This design was run with modified .lib files in place of the original ASAP7 PDK's. Gate delays, capacitances and power were changed (see the excerpt below), so these are not the results of the original ASAP7. The PDK's .lef, .gds and wire RC files are unchanged.

===== src/rtl/spi_xfer_arbiter.sv =====
// ============================================================================
// spi_xfer_arbiter
//   Round-robin sharing of one byte-wide SPI engine among NREQ requesters.
//   Revision: 1.0
// ============================================================================
`default_nettype none

module spi_xfer_arbiter #(
  parameter int NREQ = 4,
  parameter int MAXB = 4,
  parameter int GAP  = 2,
  parameter int WDOG = 3
) (
  input  logic                   clk,
  input  logic                   rst,
  input  logic [NREQ-1:0]        req,
  input  logic [3*NREQ-1:0]      req_len,
  input  logic [8*MAXB*NREQ-1:0] req_tx,
  output logic [NREQ-1:0]        gnt,
  output logic [NREQ-1:0]        done,
  output logic                   err,
  output logic [8*MAXB-1:0]      rx_word,
  output logic                   eng_start,
  output logic [7:0]             eng_tx_data,
  input  logic                   eng_busy,
  input  logic [7:0]             eng_rx_data
);

  localparam int IW  = (NREQ > 1) ? $clog2(NREQ) : 1;
  localparam int RXW = 8 * MAXB;
  localparam int WW  = $clog2(WDOG + 1) + 1;

  localparam logic [2:0] S_IDLE    = 3'd0;
  localparam logic [2:0] S_ISSUE   = 3'd1;
  localparam logic [2:0] S_WAIT_HI = 3'd2;
  localparam logic [2:0] S_WAIT_LO = 3'd3;
  localparam logic [2:0] S_GAP     = 3'd4;
  localparam logic [2:0] S_RESP    = 3'd5;
  localparam logic [2:0] S_POST    = 3'd6;

  logic [2:0]     r_state;
  logic [IW-1:0]  r_last;
  logic [2:0]     r_len;
  logic [2:0]     r_k;
  logic [RXW-1:0] r_tx;
  logic [RXW-1:0] r_rxsr;
  logic [3:0]     r_gap;
  logic [WW-1:0]  r_wd;

  logic           w_found;
  logic [IW-1:0]  w_win;
  logic [2:0]     w_len_raw;
  logic [2:0]     w_len;
  logic [RXW-1:0] w_tx;
  logic [2:0]     w_sel;
  logic [RXW-1:0] w_tx_shift;
  logic [7:0]     w_byte;
  logic [RXW-1:0] w_rx_shift;

  // Search begins just past the last winner and wraps around.
  always_comb begin
    int idx;
    w_found = 1'b0;
    w_win   = r_last;
    for (int off = 1; off <= NREQ; off++) begin
      idx = int'(r_last) + off;
      if (idx >= NREQ) idx = idx - NREQ;
      if (!w_found && req[idx]) begin
        w_found = 1'b1;
        w_win   = IW'(idx);
      end
    end
  end

  always_comb begin
    w_len_raw = req_len[3*int'(w_win) +: 3];
    if (w_len_raw == 3'd0)
      w_len = 3'd1;
    else if (w_len_raw > 3'(MAXB))
      w_len = 3'(MAXB);
    else
      w_len = w_len_raw;
    w_tx = req_tx[RXW*int'(w_win) +: RXW];
  end

  // Most significant used byte goes out first.
  always_comb begin
    w_sel      = r_len - r_k - 3'd1;
    w_tx_shift = r_tx >> {w_sel, 3'b000};
    w_byte     = w_tx_shift[7:0];
    w_rx_shift = (r_rxsr << 8) | RXW'(eng_rx_data);
  end

  always_ff @(posedge clk) begin
    if (rst) begin
      r_state     <= S_IDLE;
      r_last      <= IW'(NREQ - 1);
      r_len       <= 3'd1;
      r_k         <= 3'd0;
      r_tx        <= '0;
      r_rxsr      <= '0;
      r_gap       <= 4'd0;
      r_wd        <= '0;
      gnt         <= '0;
      done        <= '0;
      err         <= 1'b0;
      rx_word     <= '0;
      eng_start   <= 1'b0;
      eng_tx_data <= 8'h00;
    end else begin
      eng_start <= 1'b0;
      done      <= '0;
      err       <= 1'b0;
      case (r_state)
        S_IDLE: begin
          if (w_found) begin
            gnt     <= NREQ'(1) << w_win;
            r_last  <= w_win;
            r_len   <= w_len;
            r_tx    <= w_tx;
            r_rxsr  <= '0;
            r_k     <= 3'd0;
            r_state <= S_ISSUE;
          end
        end
        S_ISSUE: begin
          if (!eng_busy) begin
            eng_start   <= 1'b1;
            eng_tx_data <= w_byte;
            r_wd        <= '0;
            r_state     <= S_WAIT_HI;
          end
        end
        S_WAIT_HI: begin
          if (eng_busy) begin
            r_state <= S_WAIT_LO;
          end else if (r_wd == WW'(WDOG - 1)) begin
            done    <= gnt;
            err     <= 1'b1;
            rx_word <= r_rxsr;
            gnt     <= '0;
            r_state <= S_RESP;
          end else begin
            r_wd <= r_wd + 1'b1;
          end
        end
        S_WAIT_LO: begin
          if (!eng_busy) begin
            r_rxsr <= w_rx_shift;
            r_k    <= r_k + 3'd1;
            if (r_k + 3'd1 == r_len) begin
              // Outputs are set on entry so done is visible during RESP.
              done    <= gnt;
              rx_word <= w_rx_shift;
              gnt     <= '0;
              r_state <= S_RESP;
            end else if (GAP == 0) begin
              r_state <= S_ISSUE;
            end else begin
              r_gap   <= 4'd0;
              r_state <= S_GAP;
            end
          end
        end
        S_GAP: begin
          if (r_gap == 4'(GAP - 1))
            r_state <= S_ISSUE;
          else
            r_gap <= r_gap + 4'd1;
        end
        S_RESP: begin
          if (GAP == 0) begin
            r_state <= S_IDLE;
          end else begin
            r_gap   <= 4'd0;
            r_state <= S_POST;
          end
        end
        S_POST: begin
          if (r_gap == 4'(GAP - 1))
            r_state <= S_IDLE;
          else
            r_gap <= r_gap + 4'd1;
        end
        default: r_state <= S_IDLE;
      endcase
    end
  end

endmodule

`default_nettype wire


===== config.mk =====
export PLATFORM = asap7
export DESIGN_NAME = spi_xfer_arbiter
export DESIGN_NICKNAME = d
export VERILOG_FILES = /design/src/rtl/spi_xfer_arbiter.sv
export SDC_FILE = /design/constraint.sdc
export NUM_CORES = 1
export LEC_CHECK = 0
export ABC_AREA = 1
export BUFFER_PORTS_ARGS = -buffer_cell BUFx2_ASAP7_75t_R
export CELL_PAD_IN_SITES_DETAIL_PLACEMENT = 0
export CELL_PAD_IN_SITES_GLOBAL_PLACEMENT = 2
export CORE_MARGIN = 1
export CORE_UTILIZATION = 35
export CORNER = WC
export DETAILED_ROUTE_END_ITERATION = 16
export PLACE_DENSITY_LB_ADDON = 0.05
export SLEW_MARGIN = 10
export SYNTH_ARGS = -nofsm -noshare
export SYNTH_HDL_FRONTEND = slang
export SYNTH_SLANG_ARGS = --single-unit
export WC_NLDM_LIB_FILES = /design/modified/asap7sc7p5t_AO_RVT_SS_nldm_211120.lib /design/modified/asap7sc7p5t_INVBUF_RVT_SS_nldm_220122.lib /design/modified/asap7sc7p5t_OA_RVT_SS_nldm_211120.lib /design/modified/asap7sc7p5t_SIMPLE_RVT_SS_nldm_211120.lib /design/modified/asap7sc7p5t_SEQ_RVT_SS_nldm_220123.lib

===== constraint.sdc =====
# times in ps, capacitances in fF
create_clock -name clk -period 534 [get_ports clk]
set_clock_uncertainty 10 [all_clocks]
set_input_delay 53.4 -clock clk [delete_from_list [all_inputs] [get_ports clk]]
set_output_delay 53.4 -clock clk [all_outputs]
set_load 0.5 [all_outputs]

===== asap7_excerpts/config.mk =====
# Excerpt of asap7/config.mk
# The design's config.mk overrides what is set with ?=.
export DONT_USE_CELLS          = *x1p*_ASAP7* *xp*_ASAP7*
export DONT_USE_CELLS          += SDF* ICG*
export MIN_ROUTING_LAYER       ?= M2
export MIN_CLK_ROUTING_LAYER   ?= M4
export MAX_ROUTING_LAYER       ?= M7

===== asap7_excerpts/tech.lef =====
# Excerpt of asap7/lef/asap7_tech_1x_201209.lef
LAYER M1
  TYPE ROUTING ;
  DIRECTION VERTICAL ;
  PITCH 0.036 ;
  WIDTH 0.018 ;
END M1
LAYER M2
  TYPE ROUTING ;
  DIRECTION HORIZONTAL ;
  WIDTH 0.018 ;
  PITCH 0.045 0.036 ;
END M2
LAYER M3
  TYPE ROUTING ;
  DIRECTION VERTICAL ;
  PITCH 0.036 ;
  WIDTH 0.018 ;
END M3
LAYER M4
  TYPE ROUTING ;
  DIRECTION HORIZONTAL ;
  PITCH 0.048 ;
  WIDTH 0.024 ;
END M4
LAYER M5
  TYPE ROUTING ;
  DIRECTION VERTICAL ;
  PITCH 0.048 ;
  WIDTH 0.024 ;
END M5
LAYER M6
  TYPE ROUTING ;
  DIRECTION HORIZONTAL ;
  PITCH 0.064 ;
  WIDTH 0.032 ;
END M6
LAYER M7
  TYPE ROUTING ;
  DIRECTION VERTICAL ;
  PITCH 0.064 ;
  WIDTH 0.032 ;
  TYPE ROUTING ;
  DIRECTION VERTICAL ;
END M7
# Excerpt of asap7/lef/asap7sc7p5t_28_R_1x_220121a.lef
SITE asap7sc7p5t
  CLASS CORE ;
  SIZE 0.054 BY 0.270 ;
END asap7sc7p5t

===== asap7_excerpts/setRC.tcl =====
# Excerpt of asap7/setRC.tcl
# Resistance in kohm and capacitance in fF, per um of wire. Final timing uses extracted values instead.
set_layer_rc -layer M2 -resistance 4.62311E-02 -capacitance 1.84542E-01
set_layer_rc -layer M3 -resistance 3.63251E-02 -capacitance 1.53955E-01
set_layer_rc -layer M4 -resistance 2.03083E-02 -capacitance 1.89434E-01
set_layer_rc -layer M5 -resistance 1.93005E-02 -capacitance 1.71593E-01
set_layer_rc -layer M6 -resistance 1.18619E-02 -capacitance 1.76146E-01
set_layer_rc -layer M7 -resistance 1.25311E-02 -capacitance 1.47030E-01
set_wire_rc -signal -resistance 3.23151E-02 -capacitance 1.73323E-01
set_wire_rc -clock -resistance 5.13971E-02 -capacitance 1.44549E-01

===== asap7_excerpts/modified/cells.lib =====
/* modified .lib (not the original values) */
/* An excerpt, not the whole library; the values are the modified ones that the flow read. It holds,
   for a selection of cell families, the type with the most instances after synthesis of the first
   run. Some cells of the worst setup path after layout of the first run are included. Some of that
   path's arcs have their delay table, with only the index points near the path's slews and loads.
   The other tables are samples, cut to their first index points. Units and nominal conditions, the
   same in each file, are given once. Everything else is left out. */
/* /design/modified/asap7sc7p5t_AO_RVT_SS_nldm_211120.lib (modified) */
library (asap7sc7p5t_AO_RVT_SS_nldm_211120) {
  delay_model : table_lookup;
  capacitive_load_unit (1,ff);
  leakage_power_unit : "1pW";
  time_unit : "1ps";
  voltage_unit : "1V";
  input_threshold_pct_fall : 50;
  input_threshold_pct_rise : 50;
  nom_voltage : 0.63;
  output_threshold_pct_fall : 50;
  output_threshold_pct_rise : 50;
  slew_lower_threshold_pct_fall : 10;
  slew_lower_threshold_pct_rise : 10;
  slew_upper_threshold_pct_fall : 90;
  slew_upper_threshold_pct_rise : 90;
  lu_table_template (delay_template_7x7_x1) {
    variable_1 : input_net_transition;
    variable_2 : total_output_net_capacitance;
  }
  cell (AO21x1_ASAP7_75t_R) {
    area : 0.08748;
    leakage_power () {
      value : 2090.2;
    }
    pin (Y) {
      direction : output;
      function : "(A1 * A2) + (B)";
      timing () {
        related_pin : "A1";
        timing_sense : positive_unate;
        timing_type : combinational;
        cell_rise (delay_template_7x7_x1) {
          index_1 ("5, 10");
          index_2 ("0.72, 1.44");
          values ( \
            "26.9834, 32.7253", \
            "28.3643, 34.1096" \
          );
        }
      }
    }
    pin (A1) {
      direction : input;
      capacitance : 0.509361;
    }
    pin (A2) {
      direction : input;
      capacitance : 0.522969;
    }
    pin (B) {
      direction : input;
      capacitance : 0.52385;
    }
  }
}
/* /design/modified/asap7sc7p5t_INVBUF_RVT_SS_nldm_220122.lib (modified) */
library (asap7sc7p5t_INVBUF_RVT_SS_nldm_211120) {
  lu_table_template (delay_template_7x7_x1) {
    variable_1 : input_net_transition;
    variable_2 : total_output_net_capacitance;
  }
  cell (BUFx2_ASAP7_75t_R) {
    area : 0.0729;
    leakage_power () {
      value : 1735.03;
    }
    pin (Y) {
      direction : output;
      function : "A";
    }
    pin (A) {
      direction : input;
      capacitance : 0.45585;
    }
  }
  cell (BUFx6f_ASAP7_75t_R) {
    area : 0.1458;
    pin (Y) {
      direction : output;
      function : "A";
      timing () {
        related_pin : "A";
        timing_sense : positive_unate;
        timing_type : combinational;
        cell_rise (delay_template_7x7_x1) {
          index_1 ("20, 40, 80");
          index_2 ("23.04, 46.08, 92.16");
          values ( \
            "32.9728, 49.7173, 83.007", \
            "37.4298, 54.1574, 87.4424", \
            "43.8779, 60.6402, 93.8844" \
          );
        }
      }
    }
    pin (A) {
      direction : input;
      capacitance : 1.00732;
    }
  }
  cell (INVx1_ASAP7_75t_R) {
    area : 0.04374;
    leakage_power () {
      value : 947.592;
    }
    pin (Y) {
      direction : output;
      function : "!A";
    }
    pin (A) {
      direction : input;
      capacitance : 0.555615;
    }
  }
  cell (INVx3_ASAP7_75t_R) {
    area : 0.0729;
    pin (Y) {
      direction : output;
      function : "!A";
      timing () {
        related_pin : "A";
        timing_sense : negative_unate;
        timing_type : combinational;
        cell_rise (delay_template_7x7_x1) {
          index_1 ("10, 20");
          index_2 ("11.52, 23.04");
          values ( \
            "30.7842, 54.9311", \
            "34.3869, 58.5073" \
          );
        }
      }
    }
    pin (A) {
      direction : input;
      capacitance : 1.57648;
    }
  }
}
/* /design/modified/asap7sc7p5t_OA_RVT_SS_nldm_211120.lib (modified) */
library (asap7sc7p5t_OA_RVT_SS_nldm_211120) {
  lu_table_template (delay_template_7x7_x1) {
    variable_1 : input_net_transition;
    variable_2 : total_output_net_capacitance;
  }
  power_lut_template (power_template_7x7_x1) {
    variable_1 : input_transition_time;
    variable_2 : total_output_net_capacitance;
  }
  cell (OAI21x1_ASAP7_75t_R) {
    area : 0.11664;
    leakage_power () {
      value : 3073.83;
    }
    pin (Y) {
      direction : output;
      function : "(!A1 * !A2) + (!B)";
      timing () {
        related_pin : "A2";
        timing_sense : negative_unate;
        timing_type : combinational;
        cell_rise (delay_template_7x7_x1) {
          index_1 ("10, 20");
          index_2 ("0.72, 1.44");
          values ( \
            "10.1514, 13.0173", \
            "11.7261, 14.606" \
          );
        }
      }
      internal_power () {
        related_pin : "B";
        when : "(!A1 * A2)";
        rise_power (power_template_7x7_x1) {
          index_1 ("5, 10");
          index_2 ("0.72, 1.44, 2.88");
          values ( \
            "0.387866, 0.392719, 0.396978", \
            "0.380972, 0.385815, 0.392681" \
          );
        }
      }
    }
    pin (A1) {
      direction : input;
      capacitance : 0.802027;
    }
    pin (A2) {
      direction : input;
      capacitance : 0.682006;
    }
    pin (B) {
      direction : input;
      capacitance : 0.910697;
    }
  }
}
/* /design/modified/asap7sc7p5t_SIMPLE_RVT_SS_nldm_211120.lib (modified) */
library (asap7sc7p5t_SIMPLE_RVT_SS_nldm_211120) {
  lu_table_template (delay_template_7x7_x1) {
    variable_1 : input_net_transition;
    variable_2 : total_output_net_capacitance;
  }
  power_lut_template (power_template_7x7_x1) {
    variable_1 : input_transition_time;
    variable_2 : total_output_net_capacitance;
  }
  cell (AND2x2_ASAP7_75t_R) {
    area : 0.08748;
    leakage_power () {
      value : 3252.18;
    }
    pin (Y) {
      direction : output;
      function : "(A * B)";
      timing () {
        related_pin : "B";
        timing_sense : positive_unate;
        timing_type : combinational;
        cell_rise (delay_template_7x7_x1) {
          index_1 ("40, 80, 160");
          index_2 ("1.44, 2.88");
          values ( \
            "29.7574, 34.0464", \
            "36.7601, 41.1757", \
            "46.3875, 50.9816" \
          );
        }
      }
    }
    pin (A) {
      direction : input;
      capacitance : 0.447496;
    }
    pin (B) {
      direction : input;
      capacitance : 0.490388;
    }
  }
  cell (FAx1_ASAP7_75t_R) {
    area : 0.20412;
    leakage_power () {
      value : 2931.55;
    }
    pin (CON) {
      direction : output;
      function : "(!A * !B) + (!A * !CI) + (!B * !CI)";
      timing () {
        related_pin : "A";
        timing_sense : negative_unate;
        timing_type : combinational;
        cell_rise (delay_template_7x7_x1) {
          index_1 ("5, 10");
          index_2 ("0.72, 1.44, 2.88");
          values ( \
            "19.7364, 26.0503, 38.5719", \
            "20.8893, 27.2224, 39.7741" \
          );
        }
      }
    }
    pin (SN) {
      direction : output;
      function : "(A * B * !CI) + (A * !B * CI) + (!A * B * CI) + (!A * !B * !CI)";
    }
    pin (A) {
      direction : input;
      capacitance : 1.44602;
    }
    pin (B) {
      direction : input;
      capacitance : 1.5822;
    }
    pin (CI) {
      direction : input;
      capacitance : 1.20065;
    }
  }
  cell (NAND2x1_ASAP7_75t_R) {
    area : 0.08748;
    leakage_power () {
      value : 938.308;
    }
    pin (Y) {
      direction : output;
      function : "(!A) + (!B)";
      timing () {
        related_pin : "A";
        timing_sense : negative_unate;
        timing_type : combinational;
        cell_rise (delay_template_7x7_x1) {
          index_1 ("10, 20, 40");
          index_2 ("1.44, 2.88, 5.76");
          values ( \
            "16.6184, 23.8647, 38.1131", \
            "19.343, 26.5896, 40.9137", \
            "25.058, 32.4304, 46.4717" \
          );
        }
      }
      internal_power () {
        related_pin : "B";
        rise_power (power_template_7x7_x1) {
          index_1 ("5, 10");
          index_2 ("0.72, 1.44");
          values ( \
            "0.164124, 0.169258", \
            "0.157384, 0.163811" \
          );
        }
      }
    }
    pin (A) {
      direction : input;
      capacitance : 0.961895;
    }
    pin (B) {
      direction : input;
      capacitance : 0.961422;
    }
  }
  cell (NOR2x1_ASAP7_75t_R) {
    area : 0.08748;
    leakage_power () {
      value : 1163.18;
    }
    pin (Y) {
      direction : output;
      function : "(!A * !B)";
      timing () {
        related_pin : "A";
        timing_sense : negative_unate;
        timing_type : combinational;
        cell_rise (delay_template_7x7_x1) {
          index_1 ("5, 10, 20");
          index_2 ("0.72, 1.44, 2.88");
          values ( \
            "13.108, 17.4791, 26.1259", \
            "14.6422, 19.0457, 27.728", \
            "17.2981, 21.7345, 30.4696" \
          );
        }
      }
    }
    pin (A) {
      direction : input;
      capacitance : 1.03423;
    }
    pin (B) {
      direction : input;
      capacitance : 1.05122;
    }
  }
  cell (OR3x1_ASAP7_75t_R) {
    area : 0.08748;
    leakage_power () {
      value : 2175.15;
    }
    pin (Y) {
      direction : output;
      function : "(A) + (B) + (C)";
      timing () {
        related_pin : "A";
        timing_sense : positive_unate;
        timing_type : combinational;
        cell_rise (delay_template_7x7_x1) {
          index_1 ("5, 10, 20");
          index_2 ("0.72, 1.44, 2.88");
          values ( \
            "14.0531, 17.6132, 24.4352", \
            "15.3271, 18.9047, 25.7589", \
            "17.8678, 21.4264, 28.2027" \
          );
        }
      }
    }
    pin (A) {
      direction : input;
      capacitance : 0.505245;
    }
    pin (B) {
      direction : input;
      capacitance : 0.470031;
    }
    pin (C) {
      direction : input;
      capacitance : 0.47051;
    }
  }
  cell (XOR2x2_ASAP7_75t_R) {
    area : 0.16038;
    leakage_power () {
      value : 2962.38;
    }
    pin (Y) {
      direction : output;
      function : "(A * !B) + (!A * B)";
      timing () {
        related_pin : "A";
        timing_sense : positive_unate;
        timing_type : combinational;
        when : "!B";
        cell_rise (delay_template_7x7_x1) {
          index_1 ("5, 10, 20");
          index_2 ("1.44, 2.88, 5.76");
          values ( \
            "32.7206, 38.7684, 49.1889", \
            "34.1634, 40.1983, 50.6114", \
            "36.6488, 42.6835, 53.0798" \
          );
        }
      }
    }
    pin (A) {
      direction : input;
      capacitance : 0.940453;
    }
    pin (B) {
      direction : input;
      capacitance : 1.00028;
    }
  }
}
/* /design/modified/asap7sc7p5t_SEQ_RVT_SS_nldm_220123.lib (modified) */
library (asap7sc7p5t_SEQ_RVT_SS_nldm_220123) {
  lu_table_template (delay_template_7x7) {
    variable_1 : input_net_transition;
    variable_2 : total_output_net_capacitance;
  }
  power_lut_template (passive_power_template_7x1) {
    variable_1 : input_transition_time;
  }
  cell (DFFHQNx1_ASAP7_75t_R) {
    area : 0.2916;
    leakage_power () {
      value : 2676;
    }
    pin (QN) {
      direction : output;
      function : "IQN";
      timing () {
        related_pin : "CLK";
        timing_sense : non_unate;
        timing_type : rising_edge;
        cell_fall (delay_template_7x7) {
          index_1 ("10, 20");
          index_2 ("2.88, 5.76");
          values ( \
            "92.1511, 111.196", \
            "95.7604, 114.813" \
          );
        }
      }
    }
    pin (CLK) {
      direction : input;
      capacitance : 0.486835;
      internal_power () {
        when : "(!D * !QN)";
        fall_power (passive_power_template_7x1) {
          index_1 ("5, 10");
          values ( \
            "0.532536, 0.530055" \
          );
        }
      }
    }
    pin (D) {
      direction : input;
      capacitance : 0.571951;
    }
    ff (IQN,IQNN) {
      clocked_on : "CLK";
      next_state : "!D";
    }
  }
}

# results with the modified .lib
; Use of the excerpt's cells after synthesis of the first run
[synth_cell_usage]
columns = cell_type, n, total_area_um2
row1 = OAI21x1, 222, 25.894
row2 = INVx1, 198, 8.661
row3 = NAND2x1, 141, 12.335
row4 = DFFHQNx1, 132, 38.491
row5 = AND2x2, 91, 7.961
row6 = BUFx2, 77, 5.613
row7 = AO21x1, 47, 4.112
row8 = OR3x1, 47, 4.112
row9 = BUFx6f, 34, 4.957
row10 = NOR2x1, 20, 1.750
row11 = XOR2x2, 5, 0.802
row12 = FAx1, 1, 0.204
row13 = INVx3, 1, 0.073
row14 = other types (15), 188, 20.572
row15 = all cells, 1204, 135.536

; Slew, load and delay along the final worst setup path of the first run
; Extracted parasitics: loads include the wires, and delays are computed at the effective capacitance, not at the whole load.
[layout_path_start]
path_type = reg2reg
launch_clock_arrival_ps = 76.5
[layout_path_arcs]
columns = cell_type, arc, edge_in_out, wire_delay_in_ps, input_transition_ps, fanout, output_load_fF, cell_delay_ps
row1 = DFFHQNx1, CLK to QN, rise to fall, 0.0, 16.2, 7, 5.73, 113.0
row2 = INVx2, A to Y, fall to rise, 0.3, 83.0, 5, 4.34, 41.7
row3 = AND2x2, B to Y, rise to rise, 0.2, 52.7, 1, 0.78, 30.0
row4 = OAI21x1, A2 to Y, rise to fall, 0.1, 11.3, 4, 3.78, 16.1
row5 = NAND2x1, A to Y, fall to rise, 0.2, 27.9, 5, 3.97, 34.1
row6 = OAI21x1, A1 to Y, rise to fall, 0.4, 53.2, 1, 1.69, 15.8
row7 = INVx3, A to Y, fall to rise, 0.1, 19.7, 14, 13.85, 37.7
row8 = BUFx6f, A to Y, rise to rise, 4.3, 72.9, 29, 27.86, 40.5
row9 = OAI21x1, A1 to Y, rise to fall, 12.3, 65.3, 1, 1.07, 14.6
row10 = NAND2x1, A to Y, fall to rise, 0.1, 15.2, 1, 1.51, 18.3
row11 = NAND2x1, B to Y, rise to fall, 0.3, 24.6, 1, 0.48, 10.2
row12 = OA21x2, B to Y, fall to fall, 0.0, 14.6, 1, 0.89, 16.5
row13 = OAI21x1, A2 to Y, fall to rise, 0.1, 10.4, 1, 0.74, 10.3
[layout_capture]
arrival_time_ps = 493.6
t_required_ps = 575.0
slack_ps = 81.4

# results with the modified .lib
==> results.md, run 1 <==
- Status: completed
- Synthesized area: roughly 140 sq um
- Worst hold endpoint: r_tx[24]$_SDFFE_PP0P_
- Cell Pwr Density: approximately 12000 nW/um^2
- Reg2reg path depth: 12
- Clk sinks: ~130
- Router iterations before antenna repair: 4
- Leakage power: around 2.4 uW
- Hold Path Stages: 6
- Register area share after synthesis: 28.40%
- Placed cells: between 1000 and 1500
- Final period util: 84.75%
- Tmin final: ~450 ps
- Data arrival, critical path: about 490 ps
- Core Rows: 72
- Critical Path End Type: register
- Hold Crit Class: input pin to register
- Leading area contributor after synthesis: DFFHQNx1
- MaxCap Viol Count: 0
- Area Growth Syn to Fin: 13.07%
- Num CTS Buffers: 17
- Register-to-Register Setup Slack: between 80 and 90 ps
- Routability Congestion: 0.5455
- Slowest stage delay, CP: 113 ps
- Crit Path Category: register to register
- Die X: 21.68 um
- Routed Antenna Nets: 0
- Slowest CP cell: DFFHQNx1
- Vias in the first global route: 9496
- HP Start: req_tx[120]
- Placed Instance Area: 146.9 sq um
- Gr ovfl total: 0
- FF-to-FF End: r_tx[29]$_SDFFE_PP0P_
- Worst r2r src: r_last[1]$_SDFFE_PP1P_
- Total core area: around 380 sq um
- FF+latch count, synth: between 100 and 150
- Yosys cell types: 28
- Kind of start point of the critical path: register
- PortBufs: roughly 200
- Post-route setup TNS: 0 ps
- Net Count, Synth: ~1400
- Worst-path maximum fanout: 29
- Die height: approximately 22 um
- DRC violations left: 0
- Gate Count Post-Synth: around 1200
- First-pass GRT wire length: ~5000 um
- GRT Resource Usage Total: 8.143%
- Fin. max-slew vios: 0
- Final setup viols: 0
- Layout cell share with drive strength beyond 1: approximately 36%
- Non-filler cells, final: 1500
- Worst-margin pin slew: 209.8 ps
- VDD IR max: between 3 and 4 mV
- Clk slew on worst S/H paths: 17 ps
- Vias per inst: between 6 and 7
- Yosys warnings: 1
- Clk root buf: BUFx4
- Post-detail-place hpwl: between 2000 and 2500 um
- Initial core utilization: about 36%
- I/O pin count: 205
- Commonest non-fill, non-tap cell in the layout: OAI21x1
- Routed WL: ~3200 um
- Fin. Hold Viols: 0
- CTS Buffer Depth: 2
- Clk Latency, worst-skew pair: between 70 and 80 ps
- Total number of vias: 9694
- Most Frequent Cell on Critical Path: OAI21x1
- Final core utilization: 40.22%
- Fillers: ~2100
- Synth top area share: roughly 28%
- H-Tree Depth: 4
- Die area: roughly 470 sq um
- RSZ-0062 raised after global routing: false
- DRT iter0 DRCs: 132
- Ant. Diodes: 0
- Largest net degree at the start of global routing: 47
- Fmax: between 2000 and 2500 MHz
- Synth top area cells: DFFHQNx1, OAI21x1, NAND2x1
- Relative slew slack: between 30% and 40%
- Post-CTS Repair Setup Buffers: 0
- CP required: between 500 and 600 ps
- Layout Nets: approximately 1500
- CP Cell Sequence: INVx2 -> AND2x2 -> OAI21x1 -> NAND2x1 -> OAI21x1 -> INVx3 -> BUFx6f -> OAI21x1 -> NAND2x1 -> NAND2x1 -> OA21x2 -> OAI21x1
- Most frequent cells in the layout: OAI21x1, BUFx2, INVx1
- Final std cell area, no fill: roughly 150 sq um
- Mapped Avg Cell Area: 0.1126 sq um
- CTS tree: built
- Post-DR wirelength/cell: ~2.1 um
-- state kept, by name, summed over array words and instances (netlist names), 2 cells and up --
register and cells:
r_wd 3, r_len 3, r_gap 4, r_rxsr 32, r_state 3, r_last 2
r_k 3, gnt 4, done 4, eng_tx_data 8, r_tx 32, rx_word 32
-- per-stage QoR --
step | hold slack (ps) | power, uW | worst slack [ps]
after detailed placement | 57.45 | 1410 | 84.14
final | 5.440 | 1780 | 81.42
after global routing | 0.5139 | 1853 | 61.25
after global placement | 57.00 | 1411 | 84.71
after floorplan | 55.79 | 1335 | 103.4
after CTS | 2.312 | 1798 | 84.58
-- critical path, delay by kind of cell, from the launching register on --
| family | cells | cell delay (ps) |
|---|---|---|
| buffers and inverters | 3 | 120 |
| DFF | 1 | 113 |
| AOI/OAI and AO/OA | 5 | 73 |
| and+or+nand+nor | 4 | 93 |
-- repair_timing --
item                                   4_1_cts  5_1_grt
endpoints found under the hold margin        0        1
hold buffers                                 0        1
resized for setup                            0        0
-- per-layer routing --
layer / routed length [um] / up-vias / GRT usage (%)
M1: - / 4123 / -
M2: 1377 / 5102 / 18.87
M3: 1430 / 370 / 15.11
M4: 261 / 99 / 3.773
M5: 97 / 0 / 2.192
M6: 0 / 0 / 0
M7: 0 / - / 0
-- worst max path at each step --
stage	from	endpoint	slack, ps	cells after the start
final	r_last[1]$_SDFFE_PP1P_	r_tx[29]$_SDFFE_PP0P_	81	12
after global routing	r_last[1]$_SDFFE_PP1P_	r_tx[10]$_SDFFE_PP0P_	61	11
after CTS	r_last[1]$_SDFFE_PP1P_	r_tx[10]$_SDFFE_PP0P_	85	11
after detailed placement	r_last[1]$_SDFFE_PP1P_	r_len[2]$_SDFFE_PP0P_	84	13
after global placement	r_last[1]$_SDFFE_PP1P_	r_len[2]$_SDFFE_PP0P_	85	13
after floorplan	r_len[0]$_SDFFE_PP1P_	eng_tx_data[7]$_SDFFE_PP0P_	103	9
-- cell type report --
type	count	area [sq um]	area share [%]
clock inverters	5	0.7436	0.4852
inverters	202	9.010	5.880
multi-input cells	754	77.13	50.33
flip-flops and latches	132	38.49	25.12
repair buffers	236	18.12	11.83
clock buffers	27	5.555	3.625
well taps	144	4.199	2.740
-- report_power, final --
part,internal (uW),switching (uW)
Combinational,541,452
Clock,285,102
Sequential,369,27.6
-- synth_stat cells --
| cell | number |
|---|---|
| OR3x2 | 1 |
| OR2x2 | 4 |
| OA211x2 | 1 |
| OAI22x1 | 32 |
| BUFx2 | 77 |
| BUFx6f | 34 |
| DFFHQNx1 | 132 |
| AO22x1 | 2 |
| INVx2 | 3 |
| AOI21x1 | 7 |
| NAND3x1 | 1 |
| BUFx3 | 5 |
| OR3x1 | 47 |
| INVx1 | 198 |
| OAI21x1 | 222 |
| NOR2x1 | 20 |
| AND4x1 | 2 |
| AND3x1 | 14 |
| INVx3 | 1 |
| AO21x1 | 47 |
| NAND2x1 | 141 |
| AO32x1 | 7 |
| XNOR2x2 | 2 |
| AND2x2 | 91 |
| XOR2x2 | 5 |
| OA21x2 | 106 |
| OR4x1 | 1 |
| FAx1 | 1 |
-- logic make-up (layout without fill, tap and decap cells) --
family	Yosys count	count (layout)	share of synthesized area, %
AOI/OAI and AO/OA	424	424	35.05
and+or+nand+nor	322	322	20.88
buffers and inverters	318	470	14.69
DFF	132	132	28.40
adders and majority gates	1	1	0.1506
xor gates and xnor gates	7	7	0.8283
Power figures use the tool's default switching activity.
==> run 2: changes to the inputs <==
- clock period: 534 -> 420 ps (I/O delays scaled with it)
# results with the modified .lib
==> run 2 against run 1 <==
Cell area is 6.7% higher. Sequential power grew 26%. Sequential cell count stayed put. Critical path type unchanged.
==> results.md, run 2 (synthesized netlist as in run 1, its figures left out) <==
- Status: completed
- RSZ-0062 raised after global routing: false
- Clk slew on worst S/H paths: 15 ps (-2 ps)
- Top Registers: r_rxsr x32, r_tx x32, rx_word x32
- Die X: 21.68 um (unchanged)
- Most frequent cells in the layout: BUFx2, OAI21x1, INVx1
- Hold Path Stages: 7 (+1)
- MaxCap Viol Count: 0 (unchanged)
- DRC violations left: 0 (unchanged)
- Sequential Area: 38.49 sq um (unchanged)
- CP required: 463 ps (-112 ps)
- Placed Instance Area: 149.3 sq um (+1.6%)
- Total number of vias: 10350 (+6.8%)
- Worst-path maximum fanout: 18 (-38%)
- Worst r2r src: r_last[0]$_SDFFE_PP1P_
- Commonest non-fill, non-tap cell in the layout: BUFx2
- Total core area: 381.1 sq um (unchanged)
- Clk sinks: 132 (unchanged)
- Final std cell area, no fill: 163.5 sq um (+6.7%)
- Data arrival, critical path: 449 ps (-44 ps)
- Post-route setup TNS: 0 ps (unchanged)
- HP Start: req_len[3]
- DRT iter0 DRCs: 145 (+9.8%)
- Routed Antenna Nets: 0 (unchanged)
- Post-detail-place hpwl: 2526 um (+2.1%)
- Overall Power: 2344 uW (+32%)
- I/O pin count: 205 (unchanged)
- VDD IR max: 5.270 mV (+33%)
- Tmin final: 406.2 ps (-46.42 ps)
- GRT Resource Usage Total: 8.409% (+0.27 points)
- First-pass GRT wire length: 5153 um (+4.0%)
- Clk root buf: BUFx4
- CTS tree: built
- Reg2reg path depth: 14 (+2)
- Leakage power: 2.583 uW (+5.7%)
- PortBufs: 204 (unchanged)
- H-Tree Depth: 4 (unchanged)
- Post-DR wirelength/cell: 1.977 um (-6.3%)
- Ant. Diodes: 0 (unchanged)
- CTS Buffer Depth: 2 (unchanged)
- Die height: 21.68 um (unchanged)
- Core Rows: 72 (unchanged)
- Router iterations before antenna repair: 3 (-1)
- Multi-input logic area: 77.17 sq um (about the same)
- Final setup viols: 0 (unchanged)
- Routed WL: 3246 um (+2.5%)
- Vias per inst: 6.303 (-2.5%)
- Final period util: 96.71% (+12 points)
- Routability Congestion: 0.5600 (+2.7%)
- Area Growth Syn to Fin: 20.65%
- Cell Pwr Density: 14330 nW/um^2 (+23%)
- Relative slew slack: 37.21% (+2.8 points)
- FF-to-FF End: r_tx[14]$_SDFFE_PP0P_
- Initial core utilization: 35.57% (unchanged)
- Placed cells: 1488 (+1.4%)
- Num CTS Buffers: 17 (unchanged)
- Largest net degree at the start of global routing: 47 (unchanged)
- Crit Path Category: register to register
- Fillers: 2136 (+1.6%)
- Hold Crit Class: input pin to register
- Layout Nets: 1646 (+9.8%)
- Vias in the first global route: 10070 (+6.1%)
- Non-filler cells, final: 1642 (+9.5%)
- Fin. max-slew vios: 0 (unchanged)
- Register-to-Register Setup Slack: 14 ps (-68 ps)
- Die area: 469.9 sq um (unchanged)
- Kind of start point of the critical path: register
- Critical Path End Type: register
- Fin. Hold Viols: 0 (unchanged)
- Layout cell share with drive strength beyond 1: 42.06% (+6.1 points)
- Fmax: 2462 MHz (+11%)
- Gr ovfl total: 0 (unchanged)
- Worst hold endpoint: r_len[0]$_SDFFE_PP1P_
- Worst-margin pin slew: 200.9 ps (-8.907 ps)
- Clk Latency, worst-skew pair: 77 ps (about the same)
[run 2: how the worst max path moves through the flow]
stage | startpoint | end | depth (start not counted)
6_report | r_last[0]$_SDFFE_PP1P_ | r_tx[14]$_SDFFE_PP0P_ | 14
5_1_grt | r_k[0]$_SDFFE_PP0P_ | rx_word[24]$_SDFFE_PP0P_ | 10
2_1_floorplan | r_len[0]$_SDFFE_PP1P_ | eng_tx_data[7]$_SDFFE_PP0P_ | 9
3_3_place_gp | r_last[0]$_SDFFE_PP1P_ | r_tx[29]$_SDFFE_PP0P_ | 11
3_5_place_dp | r_last[0]$_SDFFE_PP1P_ | r_tx[30]$_SDFFE_PP0P_ | 11
4_1_cts | r_last[0]$_SDFFE_PP1P_ | r_tx[31]$_SDFFE_PP0P_ | 13
[run 2: critical path, stage by stage (launching register included)]
cell and delay [ps]:
DFFHQNx1 76, BUFx6f 29, INVx1 18, AND2x2 24, OAI21x1 23, AND2x2 28
AND3x1 30, BUFx6f 23, BUFx3 32, OAI21x1 13, NAND2x1 16, BUFx2 20
NAND2x1 8, OA21x2 15, OAI21x1 10
[run 2: per-layer routing]
layer	up-vias	track usage (%)	routed length (um)	part of all wire [%]
M6	0	0	0	0
M4	98	2.697	192	5.9
M7	-	0	0	0
M2	5448	19.93	1431	44
M5	0	2.082	93	2.9
M1	4412	-	-	-
M3	391	16.30	1528	47
[run 2: stage by stage]
step / worst slack, ps / hold WS (ps) / util, %
4_1_cts: 6.598 / 0.001131 / 42.85
5_1_grt: 1.183 / -0.2377 / 42.91
3_3_place_gp: 15.07 / 58.05 / 39.18
3_5_place_dp: 9.948 / 57.51 / 39.18
6_report: 13.84 / 1.161 / 42.91
2_1_floorplan: -10.57 / 54.45 / -
[run 2: what timing repair did]
| item | in CTS | in global routing |
|---|---|---|
| hold buffers | 125 | 2 |
| endpoints found under the hold margin | 39 | 2 |
| setup buffers | 0 | 0 |
| endpoints found under the setup margin | 0 | 42 |
| gates resized for setup | 0 | 5 |
[run 2: power breakdown]
part           switching [uW]  leakage, uW  total (uW)  internal [uW]
sequential               30.5        0.293         501            470
clock                     117       0.0920         416            298
combinational             599         2.20        1430            826
total                     747         2.58        2340           1590
[run 2: area by class of cell]
class	instances	area share, %
Multi-Input combinational cell	754	47.19
Sequential cell	132	23.54
Timing Repair Buffer	383	18.22
Inverter	202	5.519
Clock buffer	24	2.817
Tap cell	144	2.568
Clock inverter	3	0.1516
==> run 3: changes to the inputs <==
- ABC_AREA: 1 -> default
- CORE_UTILIZATION: 35 -> 34
# results with the modified .lib
==> run 3 against run 2 <==
Sequential share of layout area up 6.5 points. Combinational power down 47%. Die area down 16%. Count of clock-buffer cells in the layout down 5. Setup slack better by 0.15 ps. Synthesized cell count down 28%. Register-to-register slack about the same. Fmax about the same. Via count down 22%. Largest cell class unchanged.
==> results.md, run 3 <==
- Die area: 394.8 sq um (-16%)
- Clk root buf: BUFx4
- Sequential Area: 38.49 sq um (unchanged)
- Status: completed
- Cell with the most instances after synthesis: DFFHQNx1
- Data arrival, critical path: 448 ps (-2 ps)
- FFs w/ async S/R, synth: 0% (unchanged)
- Crit Path Category: register to register
- Synth Flop Type: DFFHQNx1
- Total number of vias: 8063 (-22%)
- Slowest CP cell: DFFHQNx1
- Routability Congestion: 0.5515 (-1.5%)
- Final period util: 96.67% (about the same)
- Post-CTS Repair Setup Buffers: 0 (unchanged)
- Total core area: 312.7 sq um (-18%)
- Final setup viols: 0 (unchanged)
- Core Rows: 65 (-9.7%)
- Leakage power: 1.875 uW (-27%)
- Final setup margin: 13.99 ps (+0.1484 ps)
- Initial core utilization: 34.71% (-0.85 points)
- CP Cell Sequence: BUFx3 -> AND2x2 -> AO21x1 -> AO221x2 -> AND3x1 -> OR4x1 -> OAI21x1 -> AO221x1
- Largest net degree at the start of global routing: 51 (+8.5%)
- Worst r2r src: r_last[1]$_SDFFE_PP1P_
- Router iterations before antenna repair: 4 (+1)
- Synthesized area: 108.6 sq um (-20%)
- RSZ-0062 raised after global routing: true
- Layout Nets: 1173 (-29%)
- Hold Path Stages: 3 (-4)
- Clk slew on worst S/H paths: 17 ps (+2 ps)
- CTS Buffer Depth: 2 (unchanged)
- Register area share after synthesis: 35.46% (+7.1 points)
- Commonest non-fill, non-tap cell in the layout: BUFx2
- Vias in the first global route: 7994 (-21%)
- FF+latch count, synth: 132 (unchanged)
- Mapped Avg Cell Area: 0.1251 sq um (+11%)
- Relative slew slack: 57.34% (+20 points)
- Routed WL: 2579 um (-21%)
- CP required: 461 ps (-2 ps)
- Post-route setup TNS: 0 ps (unchanged)
- Register-to-Register Setup Slack: 14 ps (about the same)
- Critical Path End Type: register
- Worst-margin pin slew: 136.5 ps (-64.42 ps)
- Most frequent cells after synthesis: DFFHQNx1, INVx1, BUFx2, NAND2x1, OA211x2
- Slowest stage delay, CP: 78 ps (+2 ps)
- Yosys cell types: 36 (+29%)
- VDD IR max: 3.305 mV (-37%)
- Routed Antenna Nets: 0 (unchanged)
- Worst-path maximum fanout: 11 (-7)
- Area Growth Syn to Fin: 17.89%
- Most frequent cells in the layout: BUFx2, DFFHQNx1, INVx1
- I/O pin count: 205 (unchanged)
- Die height: 19.87 um (-8.3%)
- Tmin final: 406.0 ps (-0.1484 ps)
- Vias per inst: 6.951 (+10%)
- H-Tree Depth: 4 (unchanged)
- Synth top area cells: DFFHQNx1, OA211x2, NAND2x1
- Synth top area share: 35.46% (+7.1 points)
- Post-detail-place hpwl: 1974 um (-22%)
- Net Count, Synth: 1024 (-25%)
- Top Registers: r_rxsr x32, r_tx x32, rx_word x32
- Fmax: 2463 MHz (about the same)
- Num CTS Buffers: 17 (unchanged)
- HP Start: eng_rx_data[7]
- Reg2reg path depth: 8 (-6)
- Gr ovfl total: 0 (unchanged)
- Die X: 19.87 um (-8.3%)
- GRT Resource Usage Total: 7.968% (-0.44 points)
- First-pass GRT wire length: 3986 um (-23%)
- Layout cell share with drive strength beyond 1: 49.22% (+7.2 points)
- Hold Crit Class: input pin to register
- Leading area contributor after synthesis: DFFHQNx1
- Clk sinks: 132 (unchanged)
- Final core utilization: 40.92% (-2.0 points)
- MaxCap Viol Count: 0 (unchanged)
- Clk Latency, worst-skew pair: 77 ps (about the same)
- Place WS: 9.748 ps (-0.1998 ps)
- Gate Count Post-Synth: 868 (-28%)
- Yosys warnings: 1 (unchanged)
- Multi-input logic area: 53.96 sq um (-30%)
- Worst hold endpoint: r_rxsr[7]$_SDFFE_PP0P_
- Fin. Hold Viols: 0 (unchanged)
- CTS tree: built
- Ant. Diodes: 0 (unchanged)
- Cell Pwr Density: 13170 nW/um^2 (-8.1%)
- FF-to-FF End: r_len[0]$_SDFFE_PP1P_
- DRT iter0 DRCs: 213 (+47%)
- Fillers: 1628 (-24%)
- Post-DR wirelength/cell: 2.223 um (+12%)
- PortBufs: 204 (unchanged)
- DRC violations left: 0 (unchanged)
- Kind of start point of the critical path: register
- Fin. max-slew vios: 0 (unchanged)
- Overall Power: 1685 uW (-28%)
[run 3: area by class of cell]
cell class	count	area share, %
clock buffer	19	2.951
multi-input combinational	498	42.16
inverter	114	3.908
sequential	132	30.08
timing repair buffer	254	15.29
clock inverter	13	2.654
tap	130	2.962
[run 3: where the power goes]
part	internal (uW)	switching (uW)	total (uW)
Combinational	466	294	761
Clock	279	153	432
Sequential	459	32.3	492
[run 3: logic make-up (layout without fill, tap and decap cells)]
family / count (synthesis) / after routing / synth area share (%)
AND/OR/NAND/NOR: 198 / 198 / 16.32
adder cells (fa/ha/maj): 1 / 1 / 0.1880
AO/OA/AOI/OAI: 292 / 292 / 32.11
XOR/XNOR: 7 / 7 / 1.048
flip-flops: 132 / 132 / 35.46
buffers and inverters: 238 / 400 / 14.88
[run 3: worst max-delay path: cells and delay by family (launching register included)]
kind	cells	cell delay, ps
flops	1	78
buf+inv	1	31
simple gates	3	97
compound gates	4	163
[run 3: worst max-delay path by stage]
stage | startpoint | end | slack [ps]
global route | r_len[1]$_SDFFE_PP0P_ | rx_word[1]$_SDFFE_PP0P_ | -0.3
detailed placement | r_last[1]$_SDFFE_PP1P_ | r_len[0]$_SDFFE_PP1P_ | 10
global placement | r_last[1]$_SDFFE_PP1P_ | r_len[0]$_SDFFE_PP1P_ | 19
CTS | r_last[1]$_SDFFE_PP1P_ | r_len[0]$_SDFFE_PP1P_ | 9
floorplan | r_last[1]$_SDFFE_PP1P_ | r_tx[0]$_SDFFE_PP0P_ | 5
finish | r_last[1]$_SDFFE_PP1P_ | r_len[0]$_SDFFE_PP1P_ | 14
[run 3: metrics by stage]
| stage | area, sq um | hold WS [ps] | std cells |
|---|---|---|---|
| 2_1_floorplan | 108.6 | 47.94 | 868 |
| 3_3_place_gp | 119.8 | 57.03 | 1114 |
| 3_5_place_dp | 119.8 | 57.26 | 1114 |
| 4_1_cts | 127.7 | 0.4570 | 1156 |
| 5_1_grt | 128.0 | 0.03329 | 1160 |
| 6_report | 128.0 | 4.158 | 1160 |
[run 3: metal layers]
| metal | share of wire [%] | track usage [%] | up-vias | wire [um] |
|---|---|---|---|---|
| M5 | 5.5 | 3.011 | 0 | 143 |
| M6 | 0 | 0 | 0 | 0 |
| M7 | 0 | 0 | - | 0 |
| M2 | 41 | 17.26 | 4285 | 1057 |
| M3 | 47 | 15.71 | 380 | 1209 |
| M4 | 6.5 | 2.953 | 132 | 168 |
| M1 | - | - | 3266 | - |
[run 3: timing repair]
action | in CTS | in global routing
hold buffers | 10 | 4
gates resized for setup | 0 | 1
hold endpoints to repair | 17 | 4
endpoints found under the setup margin | 0 | 2
